**config.mk**
```make
export PLATFORM = asap7
export DESIGN_NAME = tx_handshake_arbiter_flat
export DESIGN_NICKNAME = d
export VERILOG_FILES = /design/src/rtl/tx_handshake_arbiter_if.sv /design/src/rtl/tx_handshake_arbiter.sv /design/src/flat_wrapper.sv
export SDC_FILE = /design/constraint.sdc
export NUM_CORES = 1
export LEC_CHECK = 0
export ABC_AREA = 1
export ABC_CLOCK_PERIOD_IN_PS = 854
export BUFFER_PORTS_ARGS = -buffer_cell BUFx4_ASAP7_75t_R
export CELL_PAD_IN_SITES_DETAIL_PLACEMENT = 1
export CELL_PAD_IN_SITES_GLOBAL_PLACEMENT = 1
export CORE_MARGIN = 2.5
export CORE_UTILIZATION = 45
export CORNER = WC
export DETAILED_ROUTE_END_ITERATION = 8
export MAX_ROUTING_LAYER = M5
export PLACE_DENSITY = 0.84
export SETUP_SLACK_MARGIN = 20.0
export SLEW_MARGIN = 25
export SYNTH_ARGS = -nofsm -noshare
export SYNTH_HDL_FRONTEND = slang
export SYNTH_SLANG_ARGS = --single-unit
```
**constraint.sdc**
```tcl
# times in ps, capacitances in fF
create_clock -name clk_a -period 854 [get_ports clk_a]
set_clock_uncertainty 15 [all_clocks]
set_input_delay 85.4 -clock clk_a [delete_from_list [all_inputs] [get_ports clk_a]]
set_output_delay 85.4 -clock clk_a [all_outputs]
set_load 0.5 [all_outputs]
```
**src/rtl/tx_handshake_arbiter_if.sv**
```systemverilog
// Source-side and receiver-side handshake signals of the tx arbiter, bundled.
// master: the arbiter; slave: the sources plus the clk_b receiver.
interface tx_handshake_arbiter_if #(
    parameter int NUM_REQ = 4,
    parameter int DW      = 4
);
    localparam int IW = $clog2(NUM_REQ);

    logic [NUM_REQ-1:0]    src_valid;
    logic [NUM_REQ*DW-1:0] src_data;
    logic [NUM_REQ-1:0]    src_done;
    logic [NUM_REQ-1:0]    src_err;
    logic [DW-1:0]         data;
    logic                  data_req;
    logic                  data_ack;
    logic                  busy;
    logic [IW-1:0]         grant_id;

    modport master (
        input  src_valid, src_data, data_ack,
        output src_done, src_err, data, data_req, busy, grant_id
    );

    modport slave (
        output src_valid, src_data, data_ack,
        input  src_done, src_err, data, data_req, busy, grant_id
    );
endinterface

```
**src/rtl/tx_handshake_arbiter.sv**
```systemverilog
// Round-robin arbiter running one 4-phase req/ack handshake per grant; data_req rises 1 cycle after grant.
// Backpressure: sources hold src_valid until done/err; a stale or slow ack holds the FSM, TIMEOUT bounds REQ.
module tx_handshake_arbiter #(
    parameter int NUM_REQ     = 4,
    parameter int DW          = 4,
    parameter int SYNC_STAGES = 2,
    parameter int TIMEOUT     = 255
) (
    input  logic                     clk_a,
    input  logic                     rst,
    tx_handshake_arbiter_if.master   bus
);
    localparam int IW = $clog2(NUM_REQ);
    localparam int CW = $clog2(TIMEOUT + 1);

    typedef enum logic [1:0] {IDLE, REQ, WAIT_LOW} state_t;

    state_t                 state, nxt;
    logic [SYNC_STAGES-1:0] ack_sync;
    logic                   ack_s;
    logic [IW-1:0]          ptr;
    logic [CW-1:0]          cnt;
    logic                   ok;
    logic                   timeout_hit;
    logic                   win_vld;
    logic [IW-1:0]          win_id;
    logic [IW-1:0]          idx;
    logic                   grant_go, req_end, xfer_end, busy_c;
    logic [DW-1:0]          data_r;
    logic                   data_req_r;
    logic [IW-1:0]          grant_r;
    logic [NUM_REQ-1:0]     done_r, err_r;

    always_ff @(posedge clk_a or posedge rst) begin
        if (rst) ack_sync <= '0;
        else     ack_sync <= {ack_sync[SYNC_STAGES-2:0], bus.data_ack};
    end
    assign ack_s = ack_sync[SYNC_STAGES-1];

    // Scan downward so the set bit closest to ptr is the last (winning) assignment.
    always_comb begin
        win_vld = 1'b0;
        win_id  = '0;
        idx     = '0;
        for (int k = NUM_REQ - 1; k >= 0; k--) begin
            idx = IW'((int'(ptr) + k) % NUM_REQ);
            if (bus.src_valid[idx]) begin
                win_vld = 1'b1;
                win_id  = idx;
            end
        end
    end

    assign timeout_hit = (cnt == CW'(TIMEOUT - 1));

    always_ff @(posedge clk_a or posedge rst) begin
        if (rst) state <= IDLE;
        else     state <= nxt;
    end

    always_comb begin
        nxt = state;
        case (state)
            IDLE:     if (win_vld && !ack_s)      nxt = REQ;
            REQ:      if (ack_s || timeout_hit)   nxt = WAIT_LOW;
            WAIT_LOW: if (!ack_s)                 nxt = IDLE;
            default:                              nxt = IDLE;
        endcase
    end

    always_comb begin
        busy_c   = (state != IDLE);
        grant_go = (state == IDLE) && (nxt == REQ);
        req_end  = (state == REQ) && (nxt == WAIT_LOW);
        xfer_end = (state == WAIT_LOW) && (nxt == IDLE);
    end

    always_ff @(posedge clk_a or posedge rst) begin
        if (rst) begin
            data_r     <= '0;
            data_req_r <= 1'b0;
            grant_r    <= '0;
            done_r     <= '0;
            err_r      <= '0;
            ptr        <= '0;
            cnt        <= '0;
            ok         <= 1'b0;
        end else begin
            done_r <= '0;
            err_r  <= '0;
            if (state == REQ) cnt <= cnt + CW'(1);
            if (grant_go) begin
                data_r     <= bus.src_data[win_id*DW +: DW];
                data_req_r <= 1'b1;
                grant_r    <= win_id;
            end
            // ack_s doubles as the ok flag: it wins over a simultaneous timeout.
            if (req_end) begin
                data_req_r <= 1'b0;
                ok         <= ack_s;
            end
            if (xfer_end) begin
                done_r[grant_r] <= ok;
                err_r[grant_r]  <= !ok;
                ptr             <= (grant_r == IW'(NUM_REQ - 1)) ? '0 : grant_r + IW'(1);
                cnt             <= '0;
            end
        end
    end

    assign bus.data     = data_r;
    assign bus.data_req = data_req_r;
    assign bus.grant_id = grant_r;
    assign bus.src_done = done_r;
    assign bus.src_err  = err_r;
    assign bus.busy     = busy_c;
endmodule
```
**src/flat_wrapper.sv**
```systemverilog
// flat-port wrapper written by rule: the top's interface ports become plain ports
module tx_handshake_arbiter_flat 
#(
    parameter int NUM_REQ     = 4,
    parameter int DW          = 4,
    parameter int SYNC_STAGES = 2,
    parameter int TIMEOUT     = 255
)
  (clk_a, rst, bus_src_valid, bus_src_data, bus_data_ack, bus_src_done, bus_src_err, bus_data, bus_data_req, bus_busy, bus_grant_id);
  tx_handshake_arbiter_if #(.NUM_REQ(NUM_REQ), .DW(DW)) bus_i ();
  input  logic clk_a;
  input  logic rst;
  input wire logic [$bits(bus_i.src_valid)-1:0] bus_src_valid;
  input wire logic [$bits(bus_i.src_data)-1:0] bus_src_data;
  input wire logic [$bits(bus_i.data_ack)-1:0] bus_data_ack;
  output wire logic [$bits(bus_i.src_done)-1:0] bus_src_done;
  output wire logic [$bits(bus_i.src_err)-1:0] bus_src_err;
  output wire logic [$bits(bus_i.data)-1:0] bus_data;
  output wire logic [$bits(bus_i.data_req)-1:0] bus_data_req;
  output wire logic [$bits(bus_i.busy)-1:0] bus_busy;
  output wire logic [$bits(bus_i.grant_id)-1:0] bus_grant_id;
  assign bus_i.src_valid = bus_src_valid;
  assign bus_i.src_data = bus_src_data;
  assign bus_i.data_ack = bus_data_ack;
  assign bus_src_done = bus_i.src_done;
  assign bus_src_err = bus_i.src_err;
  assign bus_data = bus_i.data;
  assign bus_data_req = bus_i.data_req;
  assign bus_busy = bus_i.busy;
  assign bus_grant_id = bus_i.grant_id;
  tx_handshake_arbiter #(.NUM_REQ(NUM_REQ), .DW(DW), .SYNC_STAGES(SYNC_STAGES), .TIMEOUT(TIMEOUT)) u_core (.clk_a(clk_a), .rst(rst), .bus(bus_i));
endmodule
```
Word level (Yosys, flattened, before mapping)

Cells that the tools add are included.

Register bits after elaboration: 30
Output and inout bits: 16
Input bits: 23

Shift operators: 1
Equality and inequality tests: 6
Reductions and logical operators: 13
Add/subtract/negate cells: 5
Mux-type cells: 29
Order comparisons: 6
Bitwise gates (word level): 2

Operator list:

| cell                | number |
|---|---|
| $mux 2              | 8 |
| $mux 8              | 2 |
| $shiftx 16x5->4     | 1 |
| $lt 2x3->1 const B  | 5 |
| $mux 1              | 11 |
| $add 8x1->8 const B | 1 |
| $and 4x4->4         | 2 |
| $bmux 1 s2          | 4 |
| $eq 8x8->1 const B  | 1 |
| $mux 4              | 2 |
| $eq 2x2->1 const B  | 3 |
| $pmux 2 s3          | 1 |
| $reduce_bool 2->1   | 3 |
| $logic_and 1x1->1   | 5 |
| $add 2x1->2 const B | 2 |
| $add 2x2->2 const B | 2 |
| $eq 2x1->1 const B  | 2 |
| $logic_not 2->1     | 2 |
| $demux 1 s2         | 1 |
| $ge 2x1->1 const B  | 1 |
| $logic_not 1->1     | 2 |
| $logic_or 1x1->1    | 1 |

Logic depth before layout (Yosys ltp)

Gate-level depths: netlist of run 1.

Depth in word-level cells: 14
Mapped depth: 11
Depth with buffers taken out: 11

Worst setup path after synthesis of run 1

No wires, ideal clock.

Kind: register -> register
Start: register u_core.ptr[0]
End: register u_core.data_r[3] (netlist: u_core.bus.data[3])
Arrival time: 430.0 ps
Slack: 373.7 ps
Clock period less this slack: 480.3 ps
Stages on the path, launching flop included: 12
Data required time: 803.7 ps
Path through: DFFASRHQNx1 -> BUFx12f -> NAND2x2 -> INVx2 -> OAI21x1 -> OAI21x1 -> AOI21x1 -> NAND2x2 -> NAND2x2 -> OR2x2 -> NAND3x1 -> NAND2x2

Longest elaborated chain between the ends: 12

Ends and longest elaborated chain:

| item                         | line                        | text |
|---|---|---|
| from (decl)                  | tx_handshake_arbiter.sv:21  | `logic [IW-1:0] ptr;` |
| from (signal assigned)       | tx_handshake_arbiter.sv:105 | `ptr <= (grant_r == IW'(NUM_REQ - 1)) ? '0 : grant_r + IW'(1);` |
| $add 2x2->2                  | tx_handshake_arbiter.sv:46  | `idx = IW'((int'(ptr) + k) % NUM_REQ);` |
| $bmux 1 s2                   | tx_handshake_arbiter.sv:47  | `if (bus.src_valid[idx]) begin` |
| $mux 1 (not written as such) | tx_handshake_arbiter.sv:47  |  |
| $mux 1 (4 in series)         | tx_handshake_arbiter.sv:47  |  |
| $logic_and 1x1->1            | tx_handshake_arbiter.sv:64  | `IDLE: if (win_vld && !ack_s) nxt = REQ;` |
| $mux 2                       | tx_handshake_arbiter.sv:64  |  |
| $pmux 2 s3                   | tx_handshake_arbiter.sv:63  | `case (state)` |
| $eq 2x1->1                   | tx_handshake_arbiter.sv:73  | `grant_go = (state == IDLE) && (nxt == REQ);` |
| $logic_and 1x1->1            | tx_handshake_arbiter.sv:73  |  |
| to (signal assigned)         | tx_handshake_arbiter.sv:93  | `data_r <= bus.src_data[win_id*DW +: DW];` |
| to (decl)                    | tx_handshake_arbiter.sv:29  | `logic [DW-1:0] data_r;` |

Parallel ways exist; a longest one is shown, timed or not. The select of a mux whose other input is x is not followed.
A chain may end at the register's enable or synchronous reset.

Final worst setup path of run 1

Start: register u_core.ptr[0]
End: register u_core.data_r[1] (netlist: u_core.bus.data[1])

The elaborated chain is that of the path after synthesis.

==> results.yml, run 1 <==
pwr:
  p_per_area_nw_per_um2: 5200
  vdd_ir_drop_max_mv: 1.03
  leakage_uw: 0.330
yosys:
  synth_top_cell_by_area: "DFFASRHQNx1"
  yosys_warnings: 1
  synthTopCellsByCount: "INVx1 (47), DFFASRHQNx1 (30), NOR2x1 (25)"
  ys_seq_area_share_pct: 39.8
  synthArstFlopShare_pct: 100
  synth.most_common_cell: "INVx1"
  synthesis.area_um2: 28.6
  ys_types: 28
  synthCells: 222
  synth_flop_cell: "DFFASRHQNx1"
  synth.top_cell.area_share_pct: 39.8
  netlist_top_cells_area: "DFFASRHQNx1 (40%), AOI21x1 (8.2%), NOR2x1 (7.7%), INVx1 (7.2%), AND3x1 (5.5%)"
  syn_avg_cell_area_um2: 0.129
  ys_ff_latch: 30
clocking:
  cts_root_buf: "BUFx2"
  path_clk_slew_ps: 41
  insertion_delay_ps: 72
  htreeDepth: 2
  cts_tree: "built"
  numCtsBuffers: 5
  clockBufferDepth: 2
  hold_buffers: 0
  numClockSinks: 30
  cts_setup_buffers: 0
  cts.repair.resized: 0
final_layout:
  fillers: 469
  syn2layout_area_growth_pct: 21.9
  finalNetCount: 311
  drive_above_1_share_pct: 24.0
  multi_input_area_um2: 13.8
  final_util_pct: 58.4
  diodes: 0
  regArea_um2: 11.4
setup_path:
  start_kind: "flip-flop"
  slowest_stage: "DFFASRHQNx1"
  cp_max_fo: 11
  critPathMostFrequentCell: "AOI21x1"
  cp_cell_sequence: "INVx2, NAND2x1, AOI21x1, NOR2x1, NOR2x1, OAI21x1, NAND2x2, AOI21x1, AOI21x1, AOI21x1"
  cp_data_arrival_time_ps: 638
  worstSetupEndpointType: "flip-flop"
  cp_slowest_stage_delay_ps: 169
  crit_required_ps: 880
  crit_type: "flip-flop to flip-flop"
place:
  place_ws_ps: 243
  numPortBuffers: 38
  dpl.hpwl_um: 467
  gp_congestion: 0.575
global_route:
  grt_overflow: 0
  grt_max_degree: 31
  grt_pass1_wl_um: 906
  grt_pass1_vias: 2017
  grt_usage_pct: 5.40
timing:
  period_needed_ps: 612
  fin_setup_tns_ps: 0
  grt_setup_unrepaired: "false"
  slew_violations: 0
  finalHoldViolCount: 0
  fin_ws_ps: 242
  finalSetupViolations: 0
  fmax_mhz: 1630
  relSlewSlack_pct: 38.4
  tightestPinTransition_ps: 197
  finalCritPeriodShare_pct: 71.7
hold_path:
  hold_class: "primary input to flip-flop"
drt:
  drtAntennaViolNets: 0
  wl_m4_um: 47
  top_layer: "M5"
  drc_errors: 0
  drt_iter0_drc: 59
  wl_um: 547
  num_vias: 1941
  wl_m2_um: 193
  viasPerCell: 5.66
  firstDrtPassIters: 4
  wl_m3_um: 272
  drt-wirelength-per-cell_um: 1.59
floorplan:
  num_rows: 28
  dieWidth_um: 13.0
  die_h_um: 13.0
  coreArea_um2: 59.6
  start_util_pct: 47.9
  ios: 39
  dieArea_um2: 168
status:
  run_status: "completed"
job:
  drv_cap: 0
-- worst paths after layout --
kind	cells after the start	to	slack [ps]	startpoint
worst max-delay path	10	u_core.bus.data[1]$_DFFE_PP0P_	242	u_core.ptr[0]$_DFFE_PP0P_
worst min-delay path	2	u_core.ack_sync[0]$_DFF_PP0_	32	bus_data_ack
worst max register to register	10	u_core.bus.data[1]$_DFFE_PP0P_	242	u_core.ptr[0]$_DFFE_PP0P_
worst min register to register	1	u_core.ack_sync[1]$_DFF_PP0_	53	u_core.ack_sync[0]$_DFF_PP0_
max in group asynchronous	2	u_core.cnt[2]$_DFFE_PP0P_	722	rst
min in group asynchronous	2	u_core.bus.src_done[2]$_DFF_PP0_	46	rst
-- state kept, by name, indices dropped and copies added (netlist names) --
register and count:
u_core.bus.src_done 4, u_core.cnt 8, u_core.ack_sync 2, u_core.bus.data_req 1
u_core.bus.grant_id 2, u_core.bus.src_err 4, u_core.state 2, u_core.ptr 2
u_core.ok 1, u_core.bus.data 4
-- metrics by stage --
stage / hold WS (ps) / power (uW) / area, um2 / cells
after global placement: 52.9 / 164 / 34.2 / 336
after global routing: 25.2 / 190 / 34.8 / 343
after detailed placement: 54.3 / 166 / 34.2 / 336
final: 32.0 / 181 / 34.8 / 343
after floorplan: 51.5 / 155 / 29.8 / 251
after CTS: 4.12 / 183 / 34.8 / 342
-- critical path: cells and delay by family, from the launching register on --
family	cells	cell delay, ps
buf+inv	1	63
simple gates	4	146
flops	1	169
compound gates	5	183
-- cell usage in the layout (no fill, tap or decap), types with 6 or more instances in the layout --
| master | instances |
|---|---|
| AO21x1 | 10 |
| AOI21x1 | 20 |
| NAND2x1 | 11 |
| OAI21x1 | 13 |
| BUFx4 | 38 |
| TIEHIx1 | 30 |
| AND3x1 | 18 |
| BUFx2 | 6 |
| INVx1 | 46 |
| NOR2x1 | 25 |
| DFFASRHQNx1 | 30 |
-- layer usage --
| layer | track usage [%] | vias to the layer above |
|---|---|---|
| M6 | - | 0 |
| M7 | - | - |
| M2 | 7.89 | 1040 |
| M4 | 1.86 | 31 |
| M1 | - | 792 |
| M5 | 1.80 | 0 |
| M3 | 8.65 | 78 |
-- kinds of logic after synthesis --
| kind of cell | after synthesis | share of synthesized area (%) |
|---|---|---|
| XOR/XNOR | 4 | 2.30 |
| flip-flops | 30 | 39.8 |
| buffers and inverters | 58 | 11.6 |
| AO/OA/AOI/OAI | 50 | 19.3 |
| AND/OR/NAND/NOR | 79 | 26.8 |
| other | 1 | 0.153 |
-- cell type report --
cell class,count,share of cell area [%]
clock buffer,6,1.55
inverter,49,6.28
multi-input combinational,133,39.7
sequential,30,32.6
tap,56,4.69
tie,30,3.77
timing repair buffer,39,11.3
-- power by group --
part,internal [uW],total [uW],leakage [uW],switching (uW)
logic,48.2,113,0.258,64.7
clock network,7.74,17.6,0.00802,9.81
registers,38.9,50.4,0.0640,11.4
Note: power is estimated with default switching activity, not from simulation.
==> run 2: changes to the inputs <==
- ABC_AREA: 1 -> 0
- ABC_CLOCK_PERIOD_IN_PS: 854 -> 510
- CORE_UTILIZATION: 45 -> 39
- PLACE_DENSITY: 0.84 -> 0.79
- clock period: 854 -> 510 ps (I/O delays scaled with it)
==> results.yml, run 2 <==
drt:
  drt-wirelength-per-cell_um: 1.86
  top_layer: "M5"
  wl_um: 533
  firstDrtPassIters: 3
  num_vias: 1721
  drc_errors: 0
  wl_m3_um: 255
  wl_m2_um: 190
  viasPerCell: 6.00
  wl_m4_um: 48
  drtAntennaViolNets: 0
  drt_iter0_drc: 15
final_layout:
  regArea_um2: 11.4
  finalNetCount: 255
  top_register: "u_core.cnt"
  multi_input_area_um2: 9.87
  final_util_pct: 51.6
  mostFrequentLayoutCell: "BUFx4"
  final_cell_mix: "BUFx4 (38), DFFASRHQNx1 (30), TIEHIx1 (30)"
  drive_above_1_share_pct: 36.4
  diodes: 0
  syn2layout_area_growth_pct: 28.3
  fillers: 410
  largest_reg_flops: 8
clocking:
  clockBufferDepth: 2
  htreeDepth: 2
  numClockSinks: 30
  numCtsBuffers: 5
  insertion_delay_ps: 72
  path_clk_slew_ps: 41
  cts_setup_buffers: 0
  cts_tree: "built"
  cts_root_buf: "BUFx2"
place:
  numPortBuffers: 38
  place_ws_ps: 83.7
  gp_congestion: 0.557
  dpl.hpwl_um: 440
timing:
  period_needed_ps: 437
  slew_violations: 0
  fmax_mhz: 2290
  grt_setup_unrepaired: "false"
  finalHoldViolCount: 0
  fin_setup_tns_ps: 0
  hold_slack_ps: 16.8
  finalSetupViolations: 0
  relSlewSlack_pct: 39.3
  fin_ws_ps: 73.0
  tightestPinTransition_ps: 194
  finalCritPeriodShare_pct: 85.7
floorplan:
  num_rows: 28
  ios: 39
  coreArea_um2: 58.4
  start_util_pct: 40.3
  dieWidth_um: 12.8
  die_h_um: 12.8
  dieArea_um2: 163
pwr:
  leakage_uw: 0.295
  vdd_ir_drop_max_mv: 1.64
  p_per_area_nw_per_um2: 7490
  report.power.total_uw: 226
yosys:
  yosys_warnings: 1
  ys_ff_latch: 30
  synth.top_cell.area_share_pct: 48.4
  synthAdderAreaFrac_pct: 0
  ys_types: 30
  netlist_top_cells_area: "DFFASRHQNx1 (48%), AO21x1 (6.0%), INVx1 (5.4%), OA211x2 (5.0%), AND3x1 (3.7%)"
  ys_seq_area_share_pct: 48.4
  synth_comb_area_leader: "compound AO/OA/AOI/OAI gates"
  syn_avg_cell_area_um2: 0.142
  synthArstFlopShare_pct: 100
  synthesis.area_um2: 23.5
  synth.most_common_cell: "DFFASRHQNx1"
  synth_compound_area_share_pct: 21.0
  yosys.area_share.xor_xnor_pct: 2.05
  synthTopCellsByCount: "DFFASRHQNx1 (30), INVx1 (29), AO21x1 (16)"
  synthCells: 165
  synth_simple_gate_area_share_pct: 18.9
  synth_top_cell_by_area: "DFFASRHQNx1"
  synth_flop_cell: "DFFASRHQNx1"
setup_path:
  cp_cell_sequence: "AOI221x1, OAI21x1, AO21x1, OA222x2"
  cp_max_fo: 9
  start_kind: "flip-flop"
  worstSetupEndpointType: "flip-flop"
  worst_r2r_startpoint: "u_core.ptr[0]$_DFFE_PP0P_"
  crit_required_ps: 539
  reg2reg_slack_ps: 73
  slowest_stage: "DFFASRHQNx1"
  r2r_cells: 4
  r2r_end: "u_core.bus.data[1]$_DFFE_PP0P_"
  path_buf_inv: 0
  cp_slowest_stage_delay_ps: 123
  crit_type: "flip-flop to flip-flop"
  cp_data_arrival_time_ps: 466
  cp_top_family: "compound AO/OA/AOI/OAI gates"
job:
  drv_cap: 0
global_route:
  grt_pass1_wl_um: 830
  grt_usage_pct: 5.22
  grt_pass1_vias: 1682
  grt_overflow: 0
  grt_max_degree: 31
status:
  run_status: "completed"
hold_path:
  hold_class: "primary input to asynchronous set/reset pin"
run 2: cell count changes in the layout (fill, tap and decap cells not counted), moves of 6 or more:
| cell | delta |
|---|---|
| AND3x1 | -8 |
| AO21x1 | +6 |
| AOI21x1 | -19 |
| INVx1 | -18 |
| NOR2x1 | -22 |
| OA211x2 | +9 |
| OAI21x1 | -10 |
run 2: cells by family after synthesis:
logic type	count (synthesis)
simple gates	47
compound gates	44
flops	30
xor+xnor	3
buf+inv	40
other cells	1
run 2: per-stage QoR:
step | cells | instance area [um2]
3_3_place_gp | 279 | 29.5
3_5_place_dp | 279 | 29.5
5_1_grt | 287 | 30.2
4_1_cts | 287 | 30.2
6_report | 287 | 30.2
2_1_floorplan | 194 | 24.8
run 2: layer usage:
| metal | vias to the layer above | global-route usage [%] |
|---|---|---|
| M6 | 0 | - |
| M1 | 666 | - |
| M2 | 947 | 7.61 |
| M4 | 29 | 2.15 |
| M3 | 79 | 7.98 |
| M7 | - | - |
| M5 | 0 | 1.90 |
run 2: final cells by class:
cell class / instances / area share, %
flip-flops and latches: 30 / 37.7
multi-input cells: 94 / 32.7
repair buffers: 40 / 13.3
well taps: 56 / 5.42
inverters: 31 / 4.64
tie cells: 30 / 4.35
clock buffers: 6 / 1.79
run 2: power by group:
part | switching [uW] | internal (uW)
combinational | 45.5 | 60.4
sequential | 20.9 | 69.1
clock | 16.7 | 13.0
total | 83.1 | 142
run 2: repair_timing:
item / CTS / global route
gates resized for setup: 0 / 0
hold buffers: 2 / 0
hold endpoints to repair: 1 / 0
run 2: how the worst max path moves through the flow:
stage	depth (start not counted)	startpoint	endpoint	slack, ps
2_1_floorplan	6	u_core.ptr[0]$_DFFE_PP0P_	u_core.bus.data[3]$_DFFE_PP0P_	109
3_3_place_gp	4	u_core.ptr[0]$_DFFE_PP0P_	u_core.bus.data[3]$_DFFE_PP0P_	95
3_5_place_dp	4	u_core.ptr[0]$_DFFE_PP0P_	u_core.bus.data[1]$_DFFE_PP0P_	84
4_1_cts	4	u_core.ptr[0]$_DFFE_PP0P_	u_core.bus.data[1]$_DFFE_PP0P_	76
5_1_grt	4	u_core.ptr[0]$_DFFE_PP0P_	u_core.bus.data[1]$_DFFE_PP0P_	57
6_report	4	u_core.ptr[0]$_DFFE_PP0P_	u_core.bus.data[1]$_DFFE_PP0P_	73
run 2: worst register-to-register path, stage delays in order (launching register included):
cell and delay [ps]:
DFFASRHQNx1 123, AOI221x1 94, OAI21x1 80, AO21x1 48
OA222x2 49
==> run 3: changes to the inputs <==
- PLACE_DENSITY: 0.79 -> default
- PLACE_DENSITY_LB_ADDON: default -> 0.15
==> results.yml, run 3 (synthesized netlist as in run 2, its figures left out) <==
status:
  run_status: "completed"
timing:
  relSlewSlack_pct: 38.9
  finalSetupViolations: 0
  fmax_mhz: 2330
  finalHoldViolCount: 0
  finalCritPeriodShare_pct: 84.1
  period_needed_ps: 429
  fin_setup_tns_ps: 0
  hold_slack_ps: 14.3
  tightestPinTransition_ps: 196
  fin_ws_ps: 80.9
  slew_violations: 0
  grt_setup_unrepaired: "false"
pwr:
  vdd_ir_drop_max_mv: 1.55
  p_per_area_nw_per_um2: 7500
  leakage_uw: 0.295
job:
  drv_cap: 0
final_layout:
  stdcell_area_um2: 30.2
  largest_reg_flops: 8
  mostFrequentLayoutCell: "BUFx4"
  final_cell_mix: "BUFx4 (38), DFFASRHQNx1 (30), TIEHIx1 (30)"
  syn2layout_area_growth_pct: 28.3
  diodes: 0
  finalNetCount: 255
  top_register: "u_core.cnt"
  drive_above_1_share_pct: 36.4
drt:
  drtAntennaViolNets: 0
  wl_um: 534
  viasPerCell: 6.05
  drt_iter0_drc: 53
  drt-wirelength-per-cell_um: 1.86
  drc_errors: 0
  firstDrtPassIters: 2
  num_vias: 1736
global_route:
  top_usage_layer: "M3"
  grt_pass1_wl_um: 820
  grt_usage_pct: 5.18
  m4_usage_pct: 1.81
  grt_overflow: 0
  grtUsagem3_pct: 8.05
  grt_pass1_vias: 1650
  grt_use_m2_pct: 7.28
  grt_max_degree: 31
place:
  numPortBuffers: 38
  gp_congestion: 0.599
  dpl.hpwl_um: 445
  place_ws_ps: 84.5
  dpl_cell_area_um2: 29.5
setup_path:
  start_kind: "flip-flop"
  cp_slowest_stage_delay_ps: 121
  cp_cell_sequence: "AOI221x1, OAI21x1, AO21x1, OA222x2"
  cp_data_arrival_time_ps: 459
  crit_type: "flip-flop to flip-flop"
  path_buf_inv: 0
  cp_top_family: "compound AO/OA/AOI/OAI gates"
  cp_max_fo: 9
  worstSetupEndpointType: "flip-flop"
  r2r_cells: 4
  slowest_stage: "DFFASRHQNx1"
  crit_required_ps: 540
  crit_cells: 4
clocking:
  numCtsBuffers: 5
  insertion_delay_ps: 72
  path_clk_slew_ps: 41
  cts_tree: "built"
  cts_root_buf: "BUFx2"
  clockBufferDepth: 2
  numClockSinks: 30
  htreeDepth: 2
  cts_setup_buffers: 0
floorplan:
  num_rows: 28
  dieWidth_um: 12.8
  dieArea_um2: 163
  ios: 39
  coreArea_um2: 58.4
  start_util_pct: 40.3
  die_h_um: 12.8
hold_path:
  hold_class: "primary input to asynchronous set/reset pin"
## run 3: cell counts in the layout (fill, tap and decap cells not counted)
Identical to the previous run, type by type.
## run 3: path summary, 6_finish.rpt
| check | start | endpoint | slack [ps] |
|---|---|---|---|
| max | u_core.ptr[0]$_DFFE_PP0P_ | u_core.bus.data[0]$_DFFE_PP0P_ | 81 |
| min | rst | u_core.bus.src_err[3]$_DFF_PP0_ | 14 |
| max reg2reg | u_core.ptr[0]$_DFFE_PP0P_ | u_core.bus.data[0]$_DFFE_PP0P_ | 81 |
| min reg2reg | u_core.ack_sync[0]$_DFF_PP0_ | u_core.ack_sync[1]$_DFF_PP0_ | 56 |
| max in group asynchronous | rst | u_core.ack_sync[0]$_DFF_PP0_ | 412 |
| min in group clk_a | bus_data_ack | u_core.ack_sync[0]$_DFF_PP0_ | 27 |
## run 3: power by group
part	switching, uW	total [uW]	internal, uW
Combinational	46.5	107	60.4
Sequential	20.6	89.8	69.1
Clock	16.3	29.3	13.0
## run 3: stage by stage
step,util (%),instances,power (uW)
2_1_floorplan,-,194,176
3_3_place_gp,50.5,279,196
3_5_place_dp,50.5,279,199
4_1_cts,51.6,287,228
5_1_grt,51.6,287,236
6_report,51.6,287,226
## run 3: timing repair
item / 4_1_cts / 5_1_grt
hold buffers: 2 / 0
resized for setup: 0 / 0
endpoints found under the hold margin: 1 / 0
## run 3: final cells by class
class                           count  area [um2]
Sequential cell                    30        11.4
Tie cell                           30        1.31
Clock buffer                        6       0.539
Tap cell                           56        1.63
Multi-Input combinational cell     94        9.87
Inverter                           31        1.40
Timing Repair Buffer               40        4.02
Fill cell                         416        28.2
## run 3: worst register-to-register path: cells and delay by family (launching register included)
kind               cells  stage delay [ps]
AOI/OAI and AO/OA      4              269
DFF                    1              120
## run 3: layer usage
layer | wire length, um | vias up
M6 | 0 | 0
M3 | 260 | 87
M4 | 39 | 35
M2 | 186 | 948
M1 | - | 666
M5 | 47 | 0
M7 | 0 | -
